File: config.mk
export PLATFORM = ihp-sg13g2
export DESIGN_NAME = keypad_matrix_scanner
export DESIGN_NICKNAME = d
export VERILOG_FILES = /design/src/rtl/keypad_pkg.sv /design/src/rtl/keypad_matrix_scanner_sync.sv /design/src/rtl/keypad_matrix_scanner.sv
export SDC_FILE = /design/constraint.sdc
export NUM_CORES = 1
export LEC_CHECK = 0
export ABC_AREA = 1
export BUFFER_PORTS_ARGS = -buffer_cell sg13g2_buf_2
export CAP_MARGIN = 25
export CORE_AREA = 17 17 114 117
export DETAILED_ROUTE_END_ITERATION = 16
export DIE_AREA = 0 0 131 134
export PLACE_DENSITY = 0.65
export SLEW_MARGIN = 20
export SYNTH_ARGS = -nofsm -noshare
export SYNTH_HDL_FRONTEND = slang
export SYNTH_SLANG_ARGS = --single-unit
File: constraint.sdc
create_clock -name clk -period 1 [get_ports clk]
set_input_delay 0.3 -clock clk [delete_from_list [all_inputs] [get_ports clk]]
set_output_delay 0.3 -clock clk [all_outputs]
set_load 0.02 [all_outputs]
File: src/rtl/keypad_pkg.sv
// Shared definitions for the 4x4 keypad scanner: state encoding, matrix size, row classifier.
package keypad_pkg;

    localparam int unsigned NUM_COLS = 4;
    localparam int unsigned NUM_ROWS = 4;
    localparam int unsigned COL_W    = 2;
    localparam int unsigned ROW_W    = 2;

    typedef enum logic [1:0] {
        SCAN     = 2'd0,
        DEBOUNCE = 2'd1,
        HELD     = 2'd2
    } state_t;

    // Result of looking at one row sample: single is set only when exactly one row is low.
    typedef struct packed {
        logic             single;
        logic [ROW_W-1:0] row;
    } row_class_t;

    // Classify a pulled-up row sample; chords (two or more lows) read as "nothing pressed".
    function automatic row_class_t classify_rows(input logic [NUM_ROWS-1:0] rows);
        row_class_t  res;
        int unsigned zeros;
        res.single = 1'b0;
        res.row    = '0;
        zeros      = 0;
        for (int i = 0; i < NUM_ROWS; i++) begin
            if (!rows[i]) begin
                zeros   = zeros + 1;
                res.row = ROW_W'(i);
            end
        end
        res.single = (zeros == 1);
        return res;
    endfunction

endpackage

File: src/rtl/keypad_matrix_scanner_sync.sv
// Two-flop synchronizer for asynchronous level inputs; resets to all ones (idle pulled-up lines).
module sync_2ff #(
    parameter int unsigned WIDTH = 1
) (
    input  logic             clk,
    input  logic             rst,
    input  logic [WIDTH-1:0] i_d,
    output logic [WIDTH-1:0] o_q
);

    logic [WIDTH-1:0] r_meta;
    logic [WIDTH-1:0] r_sync;

    // Two-stage capture to resolve metastability on the raw pins.
    always_ff @(posedge clk) begin
        if (rst) begin
            r_meta <= '1;
            r_sync <= '1;
        end else begin
            r_meta <= i_d;
            r_sync <= r_meta;
        end
    end

    assign o_q = r_sync;

endmodule

File: src/rtl/keypad_matrix_scanner.sv
// 4x4 keypad scanner: walks active-low columns, debounces press and release,
// and reports each accepted press as a one-cycle key_valid plus a held level.
module keypad_matrix_scanner
    import keypad_pkg::*;
#(
    parameter int unsigned SCAN_DIV       = 2500,
    parameter int unsigned DEBOUNCE_SCANS = 3
) (
    input  logic                clk,
    input  logic                rst,
    input  logic [NUM_ROWS-1:0] keyboard_row,
    output logic [NUM_COLS-1:0] keyboard_col,
    output logic [3:0]          key_code,
    output logic                key_valid,
    output logic                key_held
);

    localparam int unsigned        PRESC_W    = (SCAN_DIV > 2) ? $clog2(SCAN_DIV) : 1;
    localparam int unsigned        CNT_W      = 4;
    localparam logic [PRESC_W-1:0] PRESC_MAX  = PRESC_W'(SCAN_DIV - 1);
    localparam logic [CNT_W-1:0]   DEB_TARGET = CNT_W'(DEBOUNCE_SCANS);

    logic [PRESC_W-1:0]  r_presc;
    state_t              r_state;
    logic [COL_W-1:0]    r_col_idx;
    logic [NUM_COLS-1:0] r_col;
    logic [ROW_W-1:0]    r_cand_row;
    logic [CNT_W-1:0]    r_cnt;
    logic [3:0]          r_key_code;
    logic                r_key_valid;
    logic                r_key_held;

    logic [NUM_ROWS-1:0] w_row_s;
    logic                w_tick;
    row_class_t          w_cls;
    logic                w_match;
    logic [CNT_W-1:0]    w_cnt_inc;
    logic [COL_W-1:0]    w_col_next;
    logic [NUM_COLS-1:0] w_col_drive_next;

    sync_2ff #(
        .WIDTH (NUM_ROWS)
    ) u_row_sync (
        .clk (clk),
        .rst (rst),
        .i_d (keyboard_row),
        .o_q (w_row_s)
    );

    assign w_tick           = (r_presc == PRESC_MAX);
    assign w_cls            = classify_rows(w_row_s);
    assign w_match          = w_cls.single && (w_cls.row == r_cand_row);
    assign w_cnt_inc        = CNT_W'(r_cnt + CNT_W'(1));
    assign w_col_next       = COL_W'(r_col_idx + COL_W'(1));
    assign w_col_drive_next = ~(NUM_COLS'(1) << w_col_next);

    // Free-running scan-tick prescaler.
    always_ff @(posedge clk) begin
        if (rst) begin
            r_presc <= '0;
        end else if (w_tick) begin
            r_presc <= '0;
        end else begin
            r_presc <= PRESC_W'(r_presc + PRESC_W'(1));
        end
    end

    // Scan / debounce / held state machine; all decisions are taken on scan ticks only.
    always_ff @(posedge clk) begin
        if (rst) begin
            r_state     <= SCAN;
            r_col_idx   <= '0;
            r_col       <= 4'b1110;
            r_cand_row  <= '0;
            r_cnt       <= '0;
            r_key_code  <= '0;
            r_key_valid <= 1'b0;
            r_key_held  <= 1'b0;
        end else begin
            r_key_valid <= 1'b0;
            if (w_tick) begin
                case (r_state)
                    SCAN: begin
                        if (w_cls.single) begin
                            r_cand_row <= w_cls.row;
                            if (DEBOUNCE_SCANS == 1) begin
                                r_key_code  <= {w_cls.row, r_col_idx};
                                r_key_valid <= 1'b1;
                                r_key_held  <= 1'b1;
                                r_cnt       <= '0;
                                r_state     <= HELD;
                            end else begin
                                r_cnt   <= CNT_W'(1);
                                r_state <= DEBOUNCE;
                            end
                        end else begin
                            r_col_idx <= w_col_next;
                            r_col     <= w_col_drive_next;
                        end
                    end
                    DEBOUNCE: begin
                        if (w_match) begin
                            if (w_cnt_inc == DEB_TARGET) begin
                                r_key_code  <= {r_cand_row, r_col_idx};
                                r_key_valid <= 1'b1;
                                r_key_held  <= 1'b1;
                                r_cnt       <= '0;
                                r_state     <= HELD;
                            end else begin
                                r_cnt <= w_cnt_inc;
                            end
                        end else begin
                            r_cnt     <= '0;
                            r_state   <= SCAN;
                            r_col_idx <= w_col_next;
                            r_col     <= w_col_drive_next;
                        end
                    end
                    HELD: begin
                        // cnt here counts consecutive "released" samples.
                        if (w_match) begin
                            r_cnt <= '0;
                        end else if (w_cnt_inc == DEB_TARGET) begin
                            r_key_held <= 1'b0;
                            r_cnt      <= '0;
                            r_state    <= SCAN;
                            r_col_idx  <= w_col_next;
                            r_col      <= w_col_drive_next;
                        end else begin
                            r_cnt <= w_cnt_inc;
                        end
                    end
                    default: begin
                        r_cnt   <= '0;
                        r_state <= SCAN;
                    end
                endcase
            end
        end
    end

    assign keyboard_col = r_col;
    assign key_code     = r_key_code;
    assign key_valid    = r_key_valid;
    assign key_held     = r_key_held;

endmodule

# Word level (Yosys, flattened, before mapping)
# Cells that the tools add are included.
# W data, S select, Z words.
[op_classes] n_eq_ne=14 n_addsub=6 muxes=34 shift=1 bitwise=4 n_reduce_logical=12
[ops] cell="$add A32 B1 Y32 const B" n=3
[ops] cell="$mux W32" n=3
[ops] cell="$eq A32 B1 Y1 const B" n=1
[ops] cell="$mux W4" n=8
[ops] cell="$pmux W4 S3" n=2
[ops] cell="$mux W2" n=11
[ops] cell="$ne A2 B2 Y1 const B" n=7
[ops] cell="$add A12 B1 Y12 const B" n=1
[ops] cell="$eq A12 B12 Y1 const B" n=1
[ops] cell="$pmux W2 S3" n=2
[ops] cell="$reduce_and A6 Y1" n=2
[ops] cell="$mux W1" n=7
[ops] cell="$reduce_and A5 Y1" n=1
[ops] cell="$add A4 B1 Y4 const B" n=1
[ops] cell="$eq A4 B2 Y1 const B" n=1
[ops] cell="$not A4 Y4" n=1
[ops] cell="$reduce_and A4 Y1" n=1
[ops] cell="$reduce_or A4 Y1" n=1
[ops] cell="$shl A1 B2 Y4 const A" n=1
[ops] cell="$ne A3 B3 Y1 const B" n=1
[ops] cell="$not A1 Y1" n=3
[ops] cell="$reduce_and A3 Y1" n=1
[ops] cell="$reduce_bool A3 Y1" n=1
[ops] cell="$add A2 B1 Y2 const B" n=1
[ops] cell="9 further kinds" n=9
[word_totals] out_inout_bits=10 input_bits=6 register_bits=40

# Logic depth before layout (Yosys ltp)
[logic_depth] ltp_word=11 ltp_mapped=12

# Cells and area by module
# A second synthesis with hierarchy kept.
[unflattened] hier_cells=247 hier_area_um2=3686.9
[by_module_without_submodules] mod="keypad_matrix_scanner" area_per_inst_um2=3164.3 cells_per_inst=221 n_inst=1 seq_area_each_um2=1567.6
[by_module_without_submodules] mod="sync_2ff" area_per_inst_um2=522.5 cells_per_inst=26 n_inst=1 seq_area_each_um2=391.9

# Least setup slack after synthesis
# No wires, ideal clock.
[synth_timing] path_kind="reg-to-reg" startpoint="register u_row_sync.r_sync[3], in the netlist u_row_sync.o_q[3]" endpoint="register r_col_idx[0]" setup_slack_ns=-0.097 n_path_buf=0 setup_ns=0.116 t_arrival_ns=0.981 stages_incl_launch_ff=10 synth_period_minus_slack_ns=1.097 required_ns=0.884 path_cell_list="dfrbpq_1 nand3_1 nand2_1 nand2_2 nor2b_2 nand3_1 nand3_1 nor2_2 nor2_2 and2_1"
[synth_between] elab_chain_len=5
[synth_rtl] item="start: declaration" line_no="keypad_matrix_scanner_sync.sv:12" rtl="logic [WIDTH-1:0] r_sync;"
[synth_rtl] item="start signal: assignment" line_no="keypad_matrix_scanner_sync.sv:21" rtl="r_sync <= r_meta;"
[synth_rtl] item="$mux W32 / $mux W2 (equally long branches)" line_no="keypad_pkg.sv:29" rtl="if (!rows[i]) begin"
[synth_rtl] item="$eq A32 B1 Y1 / $eq A2 B2 Y1 (equally long branches)" line_no="keypad_pkg.sv:34, keypad_matrix_scanner.sv:52"
[synth_rtl] item="$logic_and A1 B1 Y1" line_no="keypad_matrix_scanner.sv:52" rtl="assign w_match = w_cls.single && (w_cls.row == r_cand_row);"
[synth_rtl] item="$ne A2 B2 Y1 (no line)"
[synth_rtl] item="$reduce_and A6 Y1 (no line) (*)"
[synth_rtl] item="end signal: assignment" line_no="keypad_matrix_scanner.sv:97" rtl="r_col_idx <= w_col_next;"
[synth_rtl] item="end signal: assignment" line_no="keypad_matrix_scanner.sv:115" rtl="r_col_idx <= w_col_next;"
[synth_rtl] item="end signal: assignment" line_no="keypad_matrix_scanner.sv:127" rtl="r_col_idx <= w_col_next;"
[synth_rtl] item="end: declaration" line_no="keypad_matrix_scanner.sv:25" rtl="logic [COL_W-1:0] r_col_idx;"
# Every way passes the cells marked *; elsewhere a longest branch is shown, timed or not.
# A chain may end at the register's enable or synchronous reset.

# Worst setup path in the final report
[layout_timing] startpoint="register r_presc[2]" endpoint="register r_col_idx[0]"
[layout_between] elab_chain_len=2
[layout_rtl] item="start: declaration" line_no="keypad_matrix_scanner.sv:23" rtl="logic [PRESC_W-1:0] r_presc;"
[layout_rtl] item="start signal: assignment" line_no="keypad_matrix_scanner.sv:64" rtl="r_presc <= PRESC_W'(r_presc + PRESC_W'(1));"
[layout_rtl] item="$eq A12 B12 Y1" line_no="keypad_matrix_scanner.sv:50" rtl="assign w_tick = (r_presc == PRESC_MAX);"
[layout_rtl] item="$reduce_and A6 Y1 (no line)"
# Every way passes these cells.

==> results.toml <==
[run_status]
status = "finished with violations"
violations = "setup timing"

[die]
ios = 16
dieArea_sq_um = 17600
design.core.area_sq_um = 9120
tap-cell-count = 0
fp.dieW_microns = 131
row_count = 25
die_h_microns = 134
start_util_pct = 40.1

[clocking]
htree_levels = 3
worstSkewPairLatency_ns = 0.23
clkSlewWorstSetupHoldPaths_ns = 0.05
cts_sinks = 40
cts_hold_buf = 0
clockBufferDepth = 2
cts.root.buffer_cell = "buf_4"
cts_buffers = 9
cts_tree = "done"

[worst_setup_path]
crit_slowest_cell = "dfrbpq_2"
cpMostUsedCell = "nand2_1"
crit_chain = "buf_1 > nor3_2 > nand2_1 > nor2b_2 > nand2_1 > nor2_1 > nand3_1 > buf_4 > buf_1 > nand2_1 > and2_1"
path_class = "reg2reg"
path_delay_family = "simple AND/OR/NAND/NOR gates"
critPathMaxFanout = 5
slowest_delay_ns = 0.20
worstPathRequired_ns = 1.12
cp.arrival_ns = 1.29
start_kind = "flip-flop"
end_kind = "flip-flop"
crit_buf_inv = 3

[routing]
dr.pass1.iters = 4
drt_wl_total_mm = 6.20
initialDrtViolationCount = 91
drc = 0
antenna_left = 0
route.metal3.wl_mm = 2.52
avgRoutedWirePerCell_microns = 15.9
metal4_length_microns = 170
routed_via_density = 4.80
wl_metal2_mm = 3.51
vias = 1868

[timing]
fin_crit_sh_pct = 116
drv_fanout = 0
slew_headroom_pct = 93.4
fin_ws_ns = -0.165
slew_viol_final = 0
hold_viol_final = 0
tightest_slew_ns = 0.165
skew_ns = 0.00695
fmaxAchievable_mhz = 859
setup_viol = 26
finalCriticalPeriod_ns = 1.16
rsz0062_at_grt = "true"

[global_route]
antenna_found_initial = 0
grt_util_metal4_pct = 0
grt_max_degree = 9
use_metal2_pct = 14.1
grt_pass1_vias = 1873
grt-busiest-layer = "Metal2"
grtUsageTotal_pct = 5.25
grt_pass1_wl_mm = 10.2
gr-total-overflow = 0
grt_util_metal3_pct = 7.83

[placed_design]
pre_cts_slack_ns = -0.162
io_buffers = 15
hpwlAfterDp_mm = 4.55
place.gp.congestion = 0.456

[finish]
final_cell_mix = "buf_1, tiehi, dfrbpq_1"
n_antenna_cell = 0
fillers = 528
final_common_cell = "buf_1"
syn2layout_area_growth_pct = 40.2
final_nets = 390
layout-drive-gt1-share_pct = 29.0

[yosys]
ys.flop_type = "dfrbpq_1"
synthesis.area_sq_um = 3650
syn_avg_cell_area_sq_um = 15.2
yosys_warnings = 1
synth_seq_cells = 40
synthCells = 240
yosysUniqueCellTypes = 24
yosysSeqAreaShare_pct = 53.6

[power]
p_switching_uw = 471
cellLeakagePower_uw = 0.272
combinationalPowerShare_pct = 5.0
seqPwrFrac_pct = 69.6
p_int_uw = 2620
total_power_uw = 3090
switching_share_pct = 15.2
powerDensity_nw_per_um2 = 603
clock_power_share_pct = 25.4
irDropWorstVdd_v = 0.00423

[job]
max_cap_viol_count = 0

[hold_path]
hp-class = "in2reg"
flip-flops by register name, indices dropped and copies added (netlist names):
| signal | count |
|---|---|
| r_state | 2 |
| r_cand_row | 2 |
| u_row_sync.r_meta | 4 |
| r_cnt | 4 |
| key_held | 1 |
| u_row_sync.o_q | 4 |
| keyboard_col | 4 |
| r_col_idx | 2 |
| key_code | 4 |
| key_valid | 1 |
| r_presc | 12 |
power groups by stage:
stage               clock, uW  sequential [uW]  combinational [uW]
floorplan                   0             2170                74.1
global placement            0             2170                 127
detailed placement          0             2170                 129
CTS                       816             2150                 136
global route              896             2150                 171
finish                    784             2150                 154
what timing repair did:
item,in CTS,in global routing
gates resized for setup,19,34
setup buffers,12,11
setup endpoints to repair,26,32
pin swaps,10,21
Yosys cell counts, types with 3 or more instances:
cell type | number | share of area (%)
buf_1 | 3 | 0.60
inv_2 | 4 | 0.79
nand4_1 | 3 | 0.89
nor2b_1 | 6 | 1.5
xnor2_1 | 5 | 2.0
nand2_2 | 9 | 2.7
nand2b_1 | 11 | 2.7
inv_1 | 23 | 3.4
nand2_1 | 39 | 7.7
a21oi_1 | 18 | 4.5
nor2_2 | 5 | 1.5
nand3_1 | 14 | 3.5
o21ai_1 | 13 | 3.2
dfrbpq_1 | 40 | 54
nor3_1 | 13 | 3.2
and2_1 | 3 | 0.74
nor2b_2 | 3 | 1.0
nor2_1 | 22 | 4.4
area by class of cell:
type	count	area, sq um	share of cell area (%)
Inverter	28	174	3.40
Clock buffer	16	181	3.54
Tie cell	40	290	5.67
Sequential cell	40	1980	38.6
Multi-Input combinational cell	168	1670	32.7
Timing Repair Buffer	97	827	16.2
cell families after synthesis:
logic type                Yosys count  share of synthesized area, %
AOI/OAI and AO/OA                  31                          7.70
buffers and inverters              31                          5.11
other                               1                         0.199
xor gates and xnor gates            6                          2.38
and+or+nand+nor                   131                          31.0
DFF                                40                          53.6
through the flow:
step           instances  utilization, %  setup TNS, ns  hold slack (ns)  instance area (sq um)
6_report             389            56.2          -2.42            0.222                   5120
5_1_grt              389            56.2          -4.67            0.196                   5120
4_1_cts              383            54.2          -2.50            0.214                   4940
2_1_floorplan        279               -         -0.495            0.253                   3960
3_3_place_gp         356            50.4          -2.05            0.255                   4600
3_5_place_dp         356            50.4          -2.40            0.256                   4600
final timing paths:
path / start / endpoint / slack (ns) / depth (start not counted)
hold reg to reg: u_row_sync.r_meta[1] / u_row_sync.o_q[1] / 0.27 / 1
hold / removal: keyboard_row[3] / u_row_sync.r_meta[3] / 0.22 / 2
setup reg to reg: r_presc[2] / r_col_idx[0] / -0.16 / 11
setup / recovery: r_presc[2] / r_col_idx[0] / -0.16 / 11
routing by layer:
| layer | part of all wire, % | vias up |
|---|---|---|
| Metal5 | 0.13 | - |
| Metal3 | 41 | 32 |
| Metal2 | 57 | 777 |
| Metal4 | 2.7 | 4 |
| Metal1 | - | 1055 |
Note: power is estimated with default switching activity, not from simulation.
